This design was run with modified .lib files in place of the original ASAP7 PDK's. Gate delays, capacitances and power were changed (see the excerpt below), so these are not the results of the original ASAP7. The PDK's .lef, .gds and wire RC files are unchanged.

--- src/rtl/shift_operand_pipe.sv ---
// Two-stage valid/ready pipeline that forms the ALU second operand N from RB, the immediate and the SAR.
// Optional macro SHIFT_OVF_FLAG_EN adds out_ovf, flagging 1 bits lost by a mode-100 left shift.
module shift_operand_pipe #(
   parameter int DW  = 32,
   parameter int IW  = 21,
   parameter int SAW = 5
) (
   input  logic           clk,
   input  logic           reset,
   input  logic           flush,
   input  logic           sar_we,
   input  logic [SAW-1:0] sar_d,
   input  logic           in_valid,
   output logic           in_ready,
   input  logic [DW-1:0]  RB,
   input  logic [IW-1:0]  I,
   input  logic [2:0]     S,
   output logic           out_valid,
   input  logic           out_ready,
   output logic [DW-1:0]  N,
   output logic [SAW-1:0] sar_q
`ifdef SHIFT_OVF_FLAG_EN
   ,
   output logic           out_ovf
`endif
);

   logic           sarValue_q;
   logic [SAW-1:0] sarReg_q;
   logic           s1Valid_q, s1Valid_d;
   logic           s2Valid_q, s2Valid_d;
   logic [DW-1:0]  s1Rb_q;
   logic [IW-1:0]  s1Imm_q;
   logic [2:0]     s1Mode_q;
   logic [SAW-1:0] s1Sh_q;
   logic [DW-1:0]  result_q, result_d;
   logic           s2Load, s1Load, accept;
   logic [5:0]     extLen;
   logic [DW-1:0]  extMask, rbShr, rbSra;

   assign s2Load    = !s2Valid_q || out_ready;
   assign s1Load    = !s1Valid_q || s2Load;
   assign accept    = in_valid && s1Load;
   assign in_ready  = s1Load;
   assign out_valid = s2Valid_q;
   assign N         = result_q;
   assign sar_q     = sarReg_q;
   assign sarValue_q = 1'b0;

   // flush overrides normal advance; an op presented in the same cycle is dropped
   always_comb begin
      s1Valid_d = s1Valid_q;
      s2Valid_d = s2Valid_q;
      if (s2Load) s2Valid_d = s1Valid_q;
      if (s1Load) s1Valid_d = in_valid;
      if (flush) begin
         s1Valid_d = 1'b0;
         s2Valid_d = 1'b0;
      end
   end

   // a field length of DW or more shifts the ones out entirely, leaving no mask
   always_comb begin
      extLen   = {1'b0, s1Imm_q[4:0]} + 6'd1;
      extMask  = ~({DW{1'b1}} << extLen);
      rbShr    = s1Rb_q >> s1Sh_q;
      rbSra    = $unsigned($signed(s1Rb_q) >>> s1Sh_q);
      result_d = s1Rb_q;
      case (s1Mode_q)
         3'b000: result_d = s1Rb_q;
         3'b001: result_d = DW'(s1Imm_q) << (DW - IW);
         3'b010: result_d = {{(DW-14){s1Imm_q[13]}}, s1Imm_q[13:0]};
         3'b011: result_d = {{(DW-5){s1Imm_q[4]}}, s1Imm_q[4:0]};
         3'b100: result_d = s1Rb_q << s1Sh_q;
         3'b101: result_d = rbShr;
         3'b110: result_d = rbSra;
         default: result_d = rbShr & extMask;
      endcase
   end

   always_ff @(posedge clk or posedge reset) begin
      if (reset) begin
         sarReg_q  <= '0;
         s1Valid_q <= 1'b0;
         s2Valid_q <= 1'b0;
         s1Rb_q    <= '0;
         s1Imm_q   <= '0;
         s1Mode_q  <= '0;
         s1Sh_q    <= '0;
         result_q  <= '0;
      end else begin
         s1Valid_q <= s1Valid_d;
         s2Valid_q <= s2Valid_d;
         if (sar_we) sarReg_q <= sar_d;
         // snapshot the pre-write SAR so a same-cycle sar_we only affects later ops
         if (accept) begin
            s1Rb_q   <= RB;
            s1Imm_q  <= I;
            s1Mode_q <= S;
            s1Sh_q   <= sarReg_q;
         end
         if (s2Load && s1Valid_q) result_q <= result_d;
      end
   end

`ifdef SHIFT_OVF_FLAG_EN
   logic [2*DW-1:0] wideShl;
   logic            ovf_q, ovf_d;

   always_comb begin
      wideShl = {{DW{1'b0}}, s1Rb_q} << s1Sh_q;
      ovf_d   = (s1Mode_q == 3'b100) && (|wideShl[2*DW-1:DW]);
   end

   always_ff @(posedge clk or posedge reset) begin
      if (reset) ovf_q <= 1'b0;
      else if (s2Load && s1Valid_q) ovf_q <= ovf_d;
   end

   assign out_ovf = ovf_q;
`endif

endmodule

--- config.mk ---
export PLATFORM = asap7
export DESIGN_NAME = shift_operand_pipe
export DESIGN_NICKNAME = d
export VERILOG_FILES = /design/src/rtl/shift_operand_pipe.sv
export SDC_FILE = /design/constraint.sdc
export NUM_CORES = 1
export LEC_CHECK = 0
export ABC_AREA = 1
export BUFFER_PORTS_ARGS = -buffer_cell BUFx2_ASAP7_75t_R
export CORE_MARGIN = 1
export CORE_UTILIZATION = 30
export CORNER = TC
export DETAILED_ROUTE_END_ITERATION = 8
export SYNTH_ARGS = -nofsm -noshare
export SYNTH_HDL_FRONTEND = slang
export SYNTH_SLANG_ARGS = --single-unit
export TC_NLDM_LIB_FILES = /design/modified/asap7sc7p5t_AO_RVT_TT_nldm_211120.lib /design/modified/asap7sc7p5t_INVBUF_RVT_TT_nldm_220122.lib /design/modified/asap7sc7p5t_OA_RVT_TT_nldm_211120.lib /design/modified/asap7sc7p5t_SIMPLE_RVT_TT_nldm_211120.lib /design/modified/asap7sc7p5t_SEQ_RVT_TT_nldm_220123.lib
--- constraint.sdc ---
# times in ps, capacitances in fF
create_clock -name clk -period 380 [get_ports clk]
set_clock_uncertainty 15 [all_clocks]
set_input_delay 19 -clock clk [delete_from_list [all_inputs] [get_ports clk]]
set_output_delay 19 -clock clk [all_outputs]
set_load 5 [all_outputs]
--- asap7_excerpts/config.mk ---
# From asap7/config.mk (excerpt)
# A value set with ?= is a default, which the design's own settings replace.
export DONT_USE_CELLS          = *x1p*_ASAP7* *xp*_ASAP7*
export DONT_USE_CELLS          += SDF* ICG*
export IO_PLACER_H             ?= M4
export IO_PLACER_V             ?= M5
export PLACE_DENSITY ?= 0.60
export MIN_ROUTING_LAYER       ?= M2
export MIN_CLK_ROUTING_LAYER   ?= M4
export MAX_ROUTING_LAYER       ?= M7
--- asap7_excerpts/tech.lef ---
# From asap7/lef/asap7_tech_1x_201209.lef (excerpt)
LAYER M1
  TYPE ROUTING ;
  DIRECTION VERTICAL ;
  PITCH 0.036 ;
  WIDTH 0.018 ;
END M1
LAYER M2
  TYPE ROUTING ;
  DIRECTION HORIZONTAL ;
  WIDTH 0.018 ;
  PITCH 0.045 0.036 ;
END M2
LAYER M3
  TYPE ROUTING ;
  DIRECTION VERTICAL ;
  PITCH 0.036 ;
  WIDTH 0.018 ;
END M3
LAYER M4
  TYPE ROUTING ;
  DIRECTION HORIZONTAL ;
  PITCH 0.048 ;
  WIDTH 0.024 ;
END M4
LAYER M5
  TYPE ROUTING ;
  DIRECTION VERTICAL ;
  PITCH 0.048 ;
  WIDTH 0.024 ;
END M5
LAYER M6
  TYPE ROUTING ;
  DIRECTION HORIZONTAL ;
  PITCH 0.064 ;
  WIDTH 0.032 ;
END M6
LAYER M7
  TYPE ROUTING ;
  DIRECTION VERTICAL ;
  PITCH 0.064 ;
  WIDTH 0.032 ;
  TYPE ROUTING ;
  DIRECTION VERTICAL ;
END M7
# From asap7/lef/asap7sc7p5t_28_R_1x_220121a.lef (excerpt)
SITE asap7sc7p5t
  CLASS CORE ;
  SIZE 0.054 BY 0.270 ;
END asap7sc7p5t
--- asap7_excerpts/setRC.tcl ---
# From asap7/setRC.tcl (excerpt)
# kohm/um and fF/um, for estimates until the routed wires are extracted.
set_layer_rc -layer M2 -resistance 4.62311E-02 -capacitance 1.84542E-01
set_layer_rc -layer M3 -resistance 3.63251E-02 -capacitance 1.53955E-01
set_layer_rc -layer M4 -resistance 2.03083E-02 -capacitance 1.89434E-01
set_layer_rc -layer M5 -resistance 1.93005E-02 -capacitance 1.71593E-01
set_layer_rc -layer M6 -resistance 1.18619E-02 -capacitance 1.76146E-01
set_layer_rc -layer M7 -resistance 1.25311E-02 -capacitance 1.47030E-01
set_wire_rc -signal -resistance 3.23151E-02 -capacitance 1.73323E-01
set_wire_rc -clock -resistance 5.13971E-02 -capacitance 1.44549E-01
--- asap7_excerpts/modified/cells.lib ---
/* Modified .lib (not the original ASAP7 values) */
/* Excerpt of the modified library that the flow read. It holds, for a selection of cell families,
   the type with the most total area after synthesis (run 1). It also covers part of the worst setup
   path after synthesis (run 1). Delay tables are given for some arcs of that path, cut to the rows
   and columns near its slews and loads. The other tables are samples, cut to their first index
   points. Units and nominal conditions, the same in each file, are given once. Everything else is
   left out. */
/* /design/modified/asap7sc7p5t_AO_RVT_TT_nldm_211120.lib (modified) */
library (asap7sc7p5t_AO_RVT_TT_nldm_211120) {
  delay_model : table_lookup;
  capacitive_load_unit (1,ff);
  leakage_power_unit : "1pW";
  time_unit : "1ps";
  voltage_unit : "1V";
  nom_voltage : 0.7;
  lu_table_template (delay_template_7x7_x1) {
    variable_1 : input_net_transition;
    variable_2 : total_output_net_capacitance;
  }
  cell (AO21x1_ASAP7_75t_R) {
    area : 0.08748;
    leakage_power () {
      value : 92.2131;
    }
    pin (Y) {
      direction : output;
      function : "(A1 * A2) + (B)";
      timing () {
        related_pin : "A1";
        timing_sense : positive_unate;
        timing_type : combinational;
        cell_rise (delay_template_7x7_x1) {
          index_1 ("5, 10, 20");
          index_2 ("0.72, 1.44");
          values ( \
            "18.6796, 22.346", \
            "19.9208, 23.5854", \
            "22.2008, 25.8692" \
          );
        }
      }
    }
    pin (A1) {
      direction : input;
      capacitance : 0.617188;
      rise_capacitance : 0.617188;
      fall_capacitance : 0.607702;
    }
    pin (A2) {
      direction : input;
      capacitance : 0.632722;
      rise_capacitance : 0.632722;
      fall_capacitance : 0.632267;
    }
    pin (B) {
      direction : input;
      capacitance : 0.633518;
      rise_capacitance : 0.626606;
      fall_capacitance : 0.633518;
    }
  }
}
/* /design/modified/asap7sc7p5t_INVBUF_RVT_TT_nldm_220122.lib (modified) */
library (asap7sc7p5t_INVBUF_RVT_TT_nldm_211120) {
  lu_table_template (delay_template_7x7_x1) {
    variable_1 : input_net_transition;
    variable_2 : total_output_net_capacitance;
  }
  cell (BUFx2_ASAP7_75t_R) {
    area : 0.0729;
    leakage_power () {
      value : 110.505;
    }
    pin (Y) {
      direction : output;
      function : "A";
    }
    pin (A) {
      direction : input;
      capacitance : 0.390024;
      rise_capacitance : 0.390024;
      fall_capacitance : 0.389988;
    }
  }
  cell (BUFx3_ASAP7_75t_R) {
    area : 0.08748;
    pin (Y) {
      direction : output;
      function : "A";
      timing () {
        related_pin : "A";
        timing_sense : positive_unate;
        timing_type : combinational;
        cell_fall (delay_template_7x7_x1) {
          index_1 ("10, 20");
          index_2 ("2.88, 5.76, 11.52");
          values ( \
            "23.6514, 27.9721, 35.6456", \
            "27.8719, 32.1687, 39.6475" \
          );
        }
      }
    }
    pin (A) {
      direction : input;
      capacitance : 0.459601;
      rise_capacitance : 0.459601;
      fall_capacitance : 0.459583;
    }
  }
  cell (INVx1_ASAP7_75t_R) {
    area : 0.04374;
    leakage_power () {
      value : 48.6009;
    }
    pin (Y) {
      direction : output;
      function : "!A";
      timing () {
        related_pin : "A";
        timing_sense : negative_unate;
        timing_type : combinational;
        cell_rise (delay_template_7x7_x1) {
          index_1 ("5, 10");
          index_2 ("0.72, 1.44");
          values ( \
            "7.87415, 11.219", \
            "9.91727, 13.2421" \
          );
        }
      }
    }
    pin (A) {
      direction : input;
      capacitance : 0.632327;
      rise_capacitance : 0.632327;
      fall_capacitance : 0.63204;
    }
  }
}
/* /design/modified/asap7sc7p5t_OA_RVT_TT_nldm_211120.lib (modified) */
library (asap7sc7p5t_OA_RVT_TT_nldm_211120) {
  lu_table_template (delay_template_7x7_x1) {
    variable_1 : input_net_transition;
    variable_2 : total_output_net_capacitance;
  }
  power_lut_template (power_template_7x7_x1) {
    variable_1 : input_transition_time;
    variable_2 : total_output_net_capacitance;
  }
  cell (OAI21x1_ASAP7_75t_R) {
    area : 0.11664;
    leakage_power () {
      value : 112.068;
    }
    pin (Y) {
      direction : output;
      function : "(!A1 * !A2) + (!B)";
      timing () {
        related_pin : "A1";
        timing_sense : negative_unate;
        timing_type : combinational;
        cell_rise (delay_template_7x7_x1) {
          index_1 ("5, 10, 20");
          index_2 ("0.72, 1.44, 2.88");
          values ( \
            "9.81502, 12.5223, 17.8953", \
            "11.2562, 13.9907, 19.3976", \
            "14.2454, 17.1218, 22.5476" \
          );
        }
      }
      internal_power () {
        related_pin : "B";
        when : "(!A1 * A2)";
        rise_power (power_template_7x7_x1) {
          index_1 ("5, 10, 20");
          index_2 ("0.72, 1.44");
          values ( \
            "0.442021, 0.446768", \
            "0.429146, 0.437744", \
            "0.42355, 0.426063" \
          );
        }
      }
    }
    pin (A1) {
      direction : input;
      capacitance : 0.990036;
      rise_capacitance : 0.990036;
      fall_capacitance : 0.976375;
    }
    pin (A2) {
      direction : input;
      capacitance : 0.847722;
      rise_capacitance : 0.847722;
      fall_capacitance : 0.847656;
    }
    pin (B) {
      direction : input;
      capacitance : 1.11311;
      rise_capacitance : 1.11121;
      fall_capacitance : 1.11311;
    }
  }
}
/* /design/modified/asap7sc7p5t_SIMPLE_RVT_TT_nldm_211120.lib (modified) */
library (asap7sc7p5t_SIMPLE_RVT_TT_nldm_211120) {
  lu_table_template (delay_template_7x7_x1) {
    variable_1 : input_net_transition;
    variable_2 : total_output_net_capacitance;
  }
  power_lut_template (power_template_7x7_x1) {
    variable_1 : input_transition_time;
    variable_2 : total_output_net_capacitance;
  }
  cell (AND2x2_ASAP7_75t_R) {
    area : 0.08748;
    pin (Y) {
      direction : output;
      function : "(A * B)";
      timing () {
        related_pin : "A";
        timing_sense : positive_unate;
        timing_type : combinational;
        cell_fall (delay_template_7x7_x1) {
          index_1 ("5, 10");
          index_2 ("1.44, 2.88, 5.76");
          values ( \
            "13.5945, 15.7243, 19.3405", \
            "14.773, 16.9685, 20.5327" \
          );
        }
      }
    }
    pin (A) {
      direction : input;
      capacitance : 0.463993;
      rise_capacitance : 0.463993;
      fall_capacitance : 0.451299;
    }
    pin (B) {
      direction : input;
      capacitance : 0.505269;
      rise_capacitance : 0.504984;
      fall_capacitance : 0.505269;
    }
  }
  cell (AND3x1_ASAP7_75t_R) {
    area : 0.08748;
    leakage_power () {
      value : 109.828;
    }
    pin (Y) {
      direction : output;
      function : "(A * B * C)";
    }
    pin (A) {
      direction : input;
      capacitance : 0.566165;
      rise_capacitance : 0.565538;
      fall_capacitance : 0.566165;
    }
    pin (B) {
      direction : input;
      capacitance : 0.530894;
      rise_capacitance : 0.530894;
      fall_capacitance : 0.519457;
    }
    pin (C) {
      direction : input;
      capacitance : 0.530198;
      rise_capacitance : 0.530198;
      fall_capacitance : 0.517706;
    }
  }
  cell (NAND2x1_ASAP7_75t_R) {
    area : 0.08748;
    leakage_power () {
      value : 85.7614;
    }
    pin (Y) {
      direction : output;
      function : "(!A) + (!B)";
      timing () {
        related_pin : "A";
        timing_sense : negative_unate;
        timing_type : combinational;
        cell_rise (delay_template_7x7_x1) {
          index_1 ("5, 10");
          index_2 ("0.72, 1.44, 2.88");
          values ( \
            "10.7922, 13.875, 19.8877", \
            "12.5762, 15.7602, 21.7528" \
          );
        }
      }
    }
    pin (A) {
      direction : input;
      capacitance : 1.04959;
      rise_capacitance : 1.04959;
      fall_capacitance : 1.01121;
    }
    pin (B) {
      direction : input;
      capacitance : 1.04975;
      rise_capacitance : 1.04817;
      fall_capacitance : 1.04975;
    }
  }
  cell (NOR2x1_ASAP7_75t_R) {
    area : 0.08748;
    leakage_power () {
      value : 91.0897;
    }
    pin (Y) {
      direction : output;
      function : "(!A * !B)";
      internal_power () {
        related_pin : "B";
        rise_power (power_template_7x7_x1) {
          index_1 ("5, 10, 20");
          index_2 ("0.72, 1.44");
          values ( \
            "0.239485, 0.244179", \
            "0.231893, 0.239114", \
            "0.226679, 0.230527" \
          );
        }
      }
    }
    pin (A) {
      direction : input;
      capacitance : 0.86117;
      rise_capacitance : 0.828819;
      fall_capacitance : 0.86117;
    }
    pin (B) {
      direction : input;
      capacitance : 0.874775;
      rise_capacitance : 0.874775;
      fall_capacitance : 0.872651;
    }
  }
  cell (NOR3x1_ASAP7_75t_R) {
    area : 0.16038;
    pin (Y) {
      direction : output;
      function : "(!A * !B * !C)";
      timing () {
        related_pin : "A";
        timing_sense : negative_unate;
        timing_type : combinational;
        cell_fall (delay_template_7x7_x1) {
          index_1 ("20, 40");
          index_2 ("0.72, 1.44, 2.88");
          values ( \
            "9.28077, 11.4412, 14.9841", \
            "12.0837, 14.9402, 19.534" \
          );
        }
      }
    }
    pin (A) {
      direction : input;
      capacitance : 1.13162;
      rise_capacitance : 1.13162;
      fall_capacitance : 1.12897;
    }
    pin (B) {
      direction : input;
      capacitance : 1.09926;
      rise_capacitance : 1.05519;
      fall_capacitance : 1.09926;
    }
    pin (C) {
      direction : input;
      capacitance : 1.06227;
      rise_capacitance : 1.01355;
      fall_capacitance : 1.06227;
    }
  }
  cell (OR3x1_ASAP7_75t_R) {
    area : 0.08748;
    leakage_power () {
      value : 94.835;
    }
    pin (Y) {
      direction : output;
      function : "(A) + (B) + (C)";
      timing () {
        related_pin : "A";
        timing_sense : positive_unate;
        timing_type : combinational;
        cell_fall (delay_template_7x7_x1) {
          index_1 ("10, 20, 40");
          index_2 ("0.72, 1.44");
          values ( \
            "22.232, 25.2165", \
            "24.6144, 27.5916", \
            "29.1563, 32.2008" \
          );
        }
      }
    }
    pin (A) {
      direction : input;
      capacitance : 0.621084;
      rise_capacitance : 0.621084;
      fall_capacitance : 0.618883;
    }
    pin (B) {
      direction : input;
      capacitance : 0.580715;
      rise_capacitance : 0.56883;
      fall_capacitance : 0.580715;
    }
    pin (C) {
      direction : input;
      capacitance : 0.581015;
      rise_capacitance : 0.568022;
      fall_capacitance : 0.581015;
    }
  }
  cell (TIEHIx1_ASAP7_75t_R) {
    area : 0.04374;
    leakage_power () {
      value : 0.903138;
    }
    pin (H) {
      direction : output;
      function : "1";
    }
  }
  cell (XNOR2x2_ASAP7_75t_R) {
    area : 0.16038;
    leakage_power () {
      value : 236.537;
    }
    pin (Y) {
      direction : output;
      function : "(A * B) + (!A * !B)";
      timing () {
        related_pin : "A";
        timing_sense : positive_unate;
        timing_type : combinational;
        when : "B";
        cell_rise (delay_template_7x7_x1) {
          index_1 ("5, 10");
          index_2 ("1.44, 2.88, 5.76");
          values ( \
            "25.2488, 29.5099, 36.8276", \
            "26.5801, 30.8406, 38.1598" \
          );
        }
      }
    }
    pin (A) {
      direction : input;
      capacitance : 0.885116;
      rise_capacitance : 0.881238;
      fall_capacitance : 0.885116;
    }
    pin (B) {
      direction : input;
      capacitance : 0.855717;
      rise_capacitance : 0.855717;
      fall_capacitance : 0.760551;
    }
  }
}
/* /design/modified/asap7sc7p5t_SEQ_RVT_TT_nldm_220123.lib (modified) */
library (asap7sc7p5t_SEQ_RVT_TT_nldm_220123) {
  lu_table_template (delay_template_7x7) {
    variable_1 : input_net_transition;
    variable_2 : total_output_net_capacitance;
  }
  power_lut_template (passive_power_template_7x1) {
    variable_1 : input_transition_time;
  }
  cell (DFFASRHQNx1_ASAP7_75t_R) {
    area : 0.37908;
    leakage_power () {
      value : 210.645;
    }
    pin (QN) {
      direction : output;
      function : "IQN";
      timing () {
        related_pin : "CLK";
        timing_sense : non_unate;
        timing_type : rising_edge;
        cell_fall (delay_template_7x7) {
          index_1 ("5, 10");
          index_2 ("1.44, 2.88");
          values ( \
            "66.8529, 77.2985", \
            "68.8366, 79.2872" \
          );
        }
      }
    }
    pin (CLK) {
      direction : input;
      capacitance : 0.513818;
      rise_capacitance : 0.513818;
      fall_capacitance : 0.511817;
      internal_power () {
        when : "(!D * !RESETN * !SETN * !QN)";
        rise_power (passive_power_template_7x1) {
          index_1 ("5, 10, 20");
          values ( \
            "0.331097, 0.327494, 0.321443" \
          );
        }
      }
    }
    pin (D) {
      direction : input;
      capacitance : 0.623464;
      rise_capacitance : 0.623464;
      fall_capacitance : 0.620218;
    }
    pin (RESETN) {
      direction : input;
      capacitance : 0.821167;
      rise_capacitance : 0.821167;
      fall_capacitance : 0.81843;
    }
    pin (SETN) {
      direction : input;
      capacitance : 1.19819;
      rise_capacitance : 1.19574;
      fall_capacitance : 1.19819;
    }
    ff (IQN,IQNN) {
      clear : "!SETN";
      clocked_on : "CLK";
      next_state : "!D";
      preset : "!RESETN";
    }
  }
}
The following results are with the modified .lib, not the original.
Word-level counts from Yosys, hierarchy flattened
Index checks and enable logic that the tools add are counted.
{ "totals": {"wordCells": 35, "out_inout_bits": 39, "in_bits": 67, "reg_bits": 100} }
{ "classes": {"bitwise": 2, "n_mux": 5, "eq_ne": 6, "n_reduce_logical": 9, "shifts": 4, "n_addsub": 1} }
{ "op_table": {"columns": ["operator", "n"], "rows": [
  ["$pmux W32 S7", 1],
  ["$and A32 B32 Y32", 1],
  ["$not A32 Y32", 1],
  ["$shl A32 B5 Y32", 1],
  ["$shl A32 B6 Y32 const A", 1],
  ["$shr A32 B5 Y32", 1],
  ["$sshr A32 B5 Y32", 1],
  ["$eq A3 B3 Y1 const B", 3],
  ["$add A5 B1 Y6 const B", 1],
  ["$eq A3 B2 Y1 const B", 2],
  ["$mux W1", 4],
  ["$reduce_bool A2 Y1", 2],
  ["$eq A3 B1 Y1 const B", 1],
  ["$logic_not A3 Y1", 1],
  ["$logic_and A1 B1 Y1", 2],
  ["$logic_not A1 Y1", 2],
  ["$logic_or A1 B1 Y1", 2]
]} }

Longest topological paths before layout
Gate-level depths: netlist (run 1).
{ "depth": {"ltp_word": 5, "ltp_mapped": 16, "mapped_depth_nobuf": 14} }

Worst setup path after synthesis (run 1)
No wires, ideal clock.
{ "synth_timing": {"kind": "register to register", "start": "register s1Sh_q[0]", "end": "register result_q[25] (netlist: N[25])", "arrival_ps": 249.1, "required_time_ps": 343.8, "path_buffers": 2, "slack_ps": 94.6, "stages_incl_launch_ff": 11, "synth_period_minus_slack_ps": 285.4, "setup_ps": 21.2, "path_cell_list": "DFFASRHQNx1 BUFx12f BUFx3 NOR2x1 NOR3x1 NOR3x1 NOR3x1 OR3x1 AND2x2 AND2x2 NOR2x2"} }
{ "synth_via": {"elab_chain_len": 3, "elab_cells_between_ends": 5, "cone_classes": "shift (3); mux (1); bitwise (1)"} }
{ "synth_rtl": {"columns": ["element", "line", "rtl"], "rows": [
  ["start, declared", "35", "logic [SAW-1:0] s1Sh_q;"],
  ["start signal, assigned", "100", "s1Sh_q <= sarReg_q;"],
  ["$shr A32 B5 Y32", "66", "rbShr = s1Rb_q >> s1Sh_q;"],
  ["$and A32 B32 Y32", "77", "default: result_d = rbShr & extMask;"],
  ["$pmux W32 S7 *", "69", "case (s1Mode_q)"],
  ["end signal, assigned", "102", "if (s2Load && s1Valid_q) result_q <= result_d;"],
  ["end, declared", "36", "logic [DW-1:0] result_q, result_d;"]
]} }
Every way passes the cells marked *; elsewhere a longest branch is shown, timed or not.
A chain may end at the register's enable or synchronous reset.

Worst setup path in the final report (run 1)
{ "layout_timing": {"start": "register s1Sh_q[1]", "end": "register result_q[3] (netlist: N[3])"} }
The elaborated chain is that of the path after synthesis.

Cells and area after synthesis (run 1), for the excerpt's cell types
{ "synth_cell_usage": {"columns": ["lib_cell", "n", "area_um2"], "rows": [
  ["NOR2x1", 445, 38.929],
  ["DFFASRHQNx1", 100, 37.908],
  ["NOR3x1", 205, 32.878],
  ["OAI21x1", 79, 9.215],
  ["AND3x1", 84, 7.348],
  ["AO21x1", 77, 6.736],
  ["AND2x2", 70, 6.124],
  ["INVx1", 127, 5.555],
  ["NAND2x1", 38, 3.324],
  ["BUFx2", 37, 2.697],
  ["BUFx3", 23, 2.012],
  ["OR3x1", 17, 1.487],
  ["XNOR2x2", 1, 0.160],
  ["TIEHIx1", 1, 0.044],
  ["types not in the excerpt (20)", 167, 20.587],
  ["total", 1471, 175.004]
]} }

Worst setup path after synthesis (run 1), arc by arc
No wires, ideal clock.
{ "synth_launch": {"kind": "register to register", "launch_clock_arrival_ps": 0.0} }
{ "synth_path_arcs": {"columns": ["lib_cell", "arc", "edge_in_out", "input_transition_ps", "fanout", "output_load_fF", "arc_delay_ps", "t_out_ps"], "rows": [
  ["DFFASRHQNx1", "CLK to QN", "rise to fall", 0.0, 1, 1.71, 66.8, 66.8],
  ["BUFx12f", "A to Y", "fall to fall", 34.2, 5, 6.64, 30.1, 97.0],
  ["BUFx3", "A to Y", "fall to fall", 11.4, 10, 7.67, 31.1, 128.1],
  ["NOR2x1", "B to Y", "fall to rise", 24.9, 4, 4.05, 19.7, 147.8],
  ["NOR3x1", "C to Y", "rise to fall", 30.6, 2, 2.20, 18.2, 166.0],
  ["NOR3x1", "B to Y", "fall to rise", 20.3, 2, 2.26, 15.4, 181.4],
  ["NOR3x1", "A to Y", "rise to fall", 20.6, 2, 1.75, 12.3, 193.7],
  ["OR3x1", "A to Y", "fall to fall", 20.2, 1, 0.51, 23.8, 217.5],
  ["AND2x2", "B to Y", "fall to fall", 8.8, 1, 0.45, 12.3, 229.9],
  ["AND2x2", "A to Y", "fall to fall", 4.7, 1, 1.76, 14.0, 243.8],
  ["NOR2x2", "B to Y", "fall to rise", 7.5, 1, 0.62, 5.3, 249.1]
]} }
{ "synth_capture": {"arrival_ps": 249.1, "required_time_ps": 343.8, "slack_ps": 94.6} }

The following results are with the modified .lib, not the original.
==> results of run 1 <==
[cell families after synthesis]
family / Yosys count / synth area share (%)
other: 1 / 0.0250
buffers and inverters: 239 / 9.75
flip-flops: 100 / 21.7
AO/OA/AOI/OAI: 226 / 13.7
XOR/XNOR: 1 / 0.0916
AND/OR/NAND/NOR: 904 / 54.7
[path summary, 6_finish.rpt]
path                                  startpoint                endpoint  slack (ps)  depth (start not counted)
min in group clk                        sar_d[1]    sar_q[1]$_DFFE_PP0P_           9                          5
hold reg to reg                N[13]$_DFFE_PP0P_       N[13]$_DFFE_PP0P_          56                          3
setup reg to reg           s1Sh_q[1]$_DFFE_PP0P_        N[3]$_DFFE_PP0P_          17                         11
max in group asynchronous                  reset  s1Imm_q[3]$_DFFE_PP0P_         287                          5
hold / removal                             reset        N[8]$_DFFE_PP0P_           3                          5
setup / recovery           s1Sh_q[1]$_DFFE_PP0P_        N[3]$_DFFE_PP0P_          17                         11
[metrics by stage]
| stage | utilization [%] | instance area (um2) | setup slack (ps) | cells |
|---|---|---|---|---|
| 6_report | 35.2 | 204 | 17.4 | 2011 |
| 3_3_place_gp | 32.3 | 187 | 42.8 | 1800 |
| 4_1_cts | 35.2 | 204 | 39.1 | 2011 |
| 3_5_place_dp | 32.3 | 187 | 41.5 | 1800 |
| 5_1_grt | 35.2 | 204 | 15.8 | 2011 |
| 2_1_floorplan | - | 179 | 9.91 | 1570 |
[power by group]
| group | internal (uW) | switching [uW] | total (uW) | leakage [uW] |
|---|---|---|---|---|
| clock network | 191 | 126 | 317 | 0.00282 |
| registers | 388 | 43.4 | 431 | 0.0129 |
| logic | 468 | 552 | 1020 | 0.111 |
[what timing repair did]
action,4_1_cts,5_1_grt
endpoints found under the hold margin,93,0
resized for setup,0,1
setup endpoints to repair,0,13
hold buffers,196,0
[worst max-delay path, cell delays in order, from the launching register on]
cell and delay [ps]:
DFFASRHQNx1_ASAP7_75t_R 79, BUFx8_ASAP7_75t_R 60, NOR3x1_ASAP7_75t_R 38, NOR3x1_ASAP7_75t_R 21
NOR2x1_ASAP7_75t_R 14, NOR2x1_ASAP7_75t_R 9, NOR2x1_ASAP7_75t_R 12, NOR2x1_ASAP7_75t_R 8
NOR2x1_ASAP7_75t_R 9, NOR2x1_ASAP7_75t_R 8, NOR3x1_ASAP7_75t_R 10, NOR2x1_ASAP7_75t_R 8
[final cells by class]
cell class / count / area, um2
Timing Repair Buffer: 346 / 27.0
Clock inverter: 5 / 0.714
Multi-Input combinational cell: 1131 / 120
Fill cell: 2715 / 375
Clock buffer: 10 / 1.90
Inverter: 141 / 6.58
Sequential cell: 100 / 37.9
Tap cell: 178 / 5.19
Tie cell: 100 / 4.37
[sequential cells by signal, indices dropped and copies added (netlist names)]
signal	count
N	32
s1Rb_q	32
s1Imm_q	21
s1Sh_q	5
sar_q	5
s1Mode_q	3
out_valid	1
s1Valid_q	1
[cell usage after synthesis, drive strengths merged]
| cell type | count | share of area, % |
|---|---|---|
| NOR2 | 469 | 24 |
| NOR3 | 205 | 19 |
| INV | 141 | 3.7 |
| DFFASRHQN | 100 | 22 |
| BUF | 98 | 6.0 |
| AND3 | 84 | 4.2 |
| OAI21 | 79 | 5.3 |
| AO21 | 77 | 3.8 |
| AND2 | 71 | 3.6 |
| NAND2 | 38 | 1.9 |
| OA21 | 35 | 2.0 |
| AOI21 | 17 | 1.1 |
| OR3 | 17 | 0.85 |
| AOI22 | 10 | 0.83 |
| AND4 | 8 | 0.47 |
| OR2 | 7 | 0.35 |
| OA22 | 5 | 0.42 |
| OA211 | 3 | 0.20 |
| OR4 | 3 | 0.17 |
| NAND3 | 2 | 0.18 |
| TIEHI | 1 | 0.025 |
| XNOR2 | 1 | 0.092 |
[per-layer routing]
| metal | GRT usage, % | vias to the layer above | wire length (um) |
|---|---|---|---|
| M1 | - | 5365 | - |
| M2 | 21.5 | 7793 | 2050 |
| M3 | 17.5 | 811 | 2390 |
| M4 | 2.55 | 78 | 456 |
| M5 | 1.64 | 2 | 98 |
| M6 | 0 | 0 | 0 |
| M7 | 0 | - | 0 |
==> flow_summary.toml, run 1 <==
[outcome]
outcome = "complete, no violations"

[floorplanning]
die_width_um = 26.2
io-pin-count = 106
fp.dieArea_um2 = 684
initial_utilization_pct = 30.2
design.core.area_um2 = 579
site_row_count = 89
chipHeight_um = 26.2

[finish]
final_layout_net_count = 1896
synthToLayoutAreaGrowth_pct = 16.3
final_common_cell = "NOR2x1_ASAP7_75t_R"
layout_common_cells = "445 x NOR2x1_ASAP7_75t_R, 301 x BUFx2_ASAP7_75t_R, 205 x NOR3x1_ASAP7_75t_R"
diodes = 0
post_route_cells_drive_above_1_share_pct = 28.5

[global_routing]
grtUsageTotal_pct = 8.87
grt_overflow_total = 0
grt_pass1_wl_um = 7350
grt_pass1_vias = 12600
grt_start_max_net_pins = 71

[clocking]
cts.sinks = 100
worst_skew_pair.late_latency_ps = 72
path_clk_slew_ps = 25
clock_tree_root_driver_cell = "BUFx8_ASAP7_75t_R"
htree_levels = 3
cts_buffers = 9
clock_path_buffers = 2
cts.repair_timing.setup_buffer_count = 0
cts_tree = "built"

[sta]
worst_slew_pin_tran_ps = 178
rsz0062_at_grt = "no"
clock.fmax_ghz = 2.76
final_period_minus_worst_setup_slack_ps = 363
timing.final.crit_share_pct = 95.4
final_hold_viol_count = 0
maxSlewViolCount = 0
slew_headroom_pct = 44.3
hold_slack_ps = 3.11
finalSetupTns_ps = 0
timing.final.setup_violations = 0

[pwr]
pwr_density_cell_nw_per_um2 = 8680
irDropWorstVdd_v = 0.00289
power.leakage_uw = 0.126
power_uw = 1770

[yosys]
mappedNetlistArea_um2 = 175
synthesis.instances = 1471
synth_seq_area_share_pct = 21.7
yosysWarnings = 1
ys_types = 34
postSynthAreaPerCell_um2 = 0.119
ys_seq_elements = 100

[placement]
dp_hpwl_um = 4010
place.gp.congestion = 0.634
io_buffer_count = 105

[drt]
final_routed_wirelength_across_all_metal_layers_um = 4990
detailroute.via_count = 14000
detailedRoute.firstIterationViolations = 297
post-route-drc-count = 0
avgViaCountPerCell = 6.99
ant_nets = 0
routed_wire_length_per_instance_um = 2.48
drt_first_pass_iters = 4

[min_path]
hold_class = "primary input to asynchronous set/reset pin"

[setup_path]
worstPathRequired_ps = 414
critical_path.endpoint_type = "register"
startpoint_type_of_the_worst_setup_path = "register"
worst-path-max-fanout = 70
critical_path_class = "register to register"
worst-endpoint-arrival_ps = 396

[flow_run]
max_cap_viol_count = 0
Power figures use the tool's default switching activity.
==> inputs of run 2 (changes only) <==
- CORE_UTILIZATION: 30 -> 55
- PLACE_DENSITY: not set -> 0.76
- clock period: 380 -> 420 ps (I/O delays scaled with it)
The following results are with the modified .lib, not the original.
==> run 2 against run 1 <==
Clock-buffer cell count up 2. Die area decreased by 42%. Routed wire length shrank 4.1%. Utilization rose by 31 points. Critical path depth fell by 3. Non-clock buffer count is 52 higher. Sequential cell count unchanged. Combinational power down 9.5%. First-iteration DRC count is 6.7% lower. Sequential share of layout area decreased by 0.15 points. Final cell count up 0.25%. Register-to-register slack gained 44 ps. Critical endpoint is now N[28]$_DFFE_PP0P_. Largest cell class unchanged.
==> flow_summary.toml, run 2 (synthesized netlist as in run 1, its figures left out) <==
[outcome]
outcome = "complete, no violations"

[pwr]
power_uw = 1580
clkPwrFrac_pct = 16.6
pwr_density_cell_nw_per_um2 = 7680
switching_share_pct = 41.4
irDropWorstVdd_v = 0.00308
seqPwrFrac_pct = 24.8
comb_power_share_pct = 58.5
internal-power_uw = 925
netSwitchingPower_uw = 652
power.leakage_uw = 0.128

[setup_path]
rrSetupSlack_ps = 61
startpoint_type_of_the_worst_setup_path = "register"
critical_path_source = "s1Mode_q[1]$_DFFE_PP0P_"
critical_path.endpoint_type = "register"
critical_path.endpoint = "N[28]$_DFFE_PP0P_"
r2r-start = "s1Mode_q[1]$_DFFE_PP0P_"
worst-endpoint-arrival_ps = 407
worstPathRequired_ps = 468
critical_path_class = "register to register"
worst-r2r-cell-count = 8
worst_r2r_endpoint = "N[28]$_DFFE_PP0P_"
worst-path-max-fanout = 10

[drt]
routed_wire_length_per_instance_um = 2.38
dr_wl_m4_um = 575
drt_first_pass_iters = 4
wl_on_m2_um = 1600
final_routed_wirelength_across_all_metal_layers_um = 4790
ant_nets = 0
dr_wl_m3_um = 2510
detailedRoute.firstIterationViolations = 277
detailroute.via_count = 14500
top_signal_layer_used = "M5"
avgViaCountPerCell = 7.17
post-route-drc-count = 0

[clocking]
cts.repair_timing.setup_buffer_count = 0
clock_path_buffers = 2
path_clk_slew_ps = 43
worst_skew_pair.late_latency_ps = 82
clock_tree_root_driver_cell = "BUFx4_ASAP7_75t_R"
cts_buffers = 9
htree_levels = 3
cts.sinks = 100
cts_tree = "built"
ctsHoldBuffers = 262
post_cts.resized_instances = 0

[sta]
timing.final.crit_share_pct = 85.4
worst_slew_pin_tran_ps = 247
clock.fmax_ghz = 2.79
final_hold_viol_count = 0
timing.final.setup_violations = 0
rsz0062_at_grt = "no"
finalSetupTns_ps = 0
maxSlewViolCount = 0
slew_headroom_pct = 22.9
final_period_minus_worst_setup_slack_ps = 359

[finish]
final_cell_count_no_fill = 2016
diodes = 0
final_layout_net_count = 1948
fillerInstances = 1595
final_common_cell = "NOR2x1_ASAP7_75t_R"
layout_common_cells = "445 x NOR2x1_ASAP7_75t_R, 367 x BUFx2_ASAP7_75t_R, 205 x NOR3x1_ASAP7_75t_R"
post_route_cells_drive_above_1_share_pct = 30.5
synthToLayoutAreaGrowth_pct = 17.3

[floorplanning]
die_width_um = 19.8
design.core.area_um2 = 312
io-pin-count = 106
chipHeight_um = 19.8
fp.dieArea_um2 = 394
site_row_count = 65
initial_utilization_pct = 56.1

[min_path]
hold_class = "primary input to asynchronous set/reset pin"

[placement]
place.detailed.instances = 1738
place.gp.congestion = 0.654
io_buffer_count = 105
dp_hpwl_um = 3480

[flow_run]
max_cap_viol_count = 0

[global_routing]
grtUsageTotal_pct = 14.8
grt_pass1_vias = 13200
grt_start_max_net_pins = 78
grt_pass1_wl_um = 7210
grt_overflow_total = 0
-- run 2: cell count changes in the layout (fill, tap and decap cells not counted), sizes merged --
cell / change
BUF: +54
INV: -1
-- run 2: metal layers --
metal	vias to the layer above	global-route usage (%)
M7	-	0
M6	0	0
M5	0	2.38
M4	98	3.75
M3	1091	32.7
M2	7800	32.7
M1	5470	-
-- run 2: worst max-delay path, cell delays in order, from the launching register on --
cell and delay, ps:
DFFASRHQNx1_ASAP7_75t_R 114, INVx3_ASAP7_75t_R 33, AND3x1_ASAP7_75t_R 55, AOI21x1_ASAP7_75t_R 53
NAND2x1_ASAP7_75t_R 26, NOR2x1_ASAP7_75t_R 12, OAI21x1_ASAP7_75t_R 9, NOR3x1_ASAP7_75t_R 10
NOR2x1_ASAP7_75t_R 8
-- run 2: how the worst min path moves through the flow --
| stage | start | end | slack, ps | depth (start not counted) |
|---|---|---|---|---|
| global placement | sar_d[2] | sar_q[2]$_DFFE_PP0P_ | 33 | 2 |
| CTS | out_ready | N[6]$_DFFE_PP0P_ | 3 | 7 |
| floorplan | sar_d[0] | sar_q[0]$_DFFE_PP0P_ | 14 | 1 |
| finish | reset | N[7]$_DFFE_PP0P_ | 2 | 6 |
| detailed placement | sar_d[0] | sar_q[0]$_DFFE_PP0P_ | 34 | 2 |
| global route | reset | N[7]$_DFFE_PP0P_ | 3 | 6 |
-- run 2: per-stage QoR --
step                      hold WS, ps  utilization (%)  worst slack, ps  area, um2
after detailed placement         33.9             59.0             78.3        184
final                            1.58             65.8             61.4        205
after CTS                        3.13             65.8             68.4        205
after floorplan                  14.0                -             47.9        179
after global routing             3.26             65.8             52.7        205
after global placement           33.4             59.0             82.1        184
-- run 2: final cells by class --
type	count	area (um2)	area share, %
timing repair buffer	398	30.3	14.8
tap	130	3.79	1.85
tie	100	4.37	2.13
clock buffer	12	1.65	0.803
sequential	100	37.9	18.5
clock inverter	4	0.685	0.334
inverter	141	6.58	3.20
multi-input combinational	1131	120	58.5
-- run 2: power by group through the flow --
stage	Combinational (uW)	Clock [uW]	Sequential, uW
detailed placement	833	0	401
floorplan	760	0	384
global placement	827	0	400
CTS	911	262	390
global route	952	270	393
finish	923	262	392
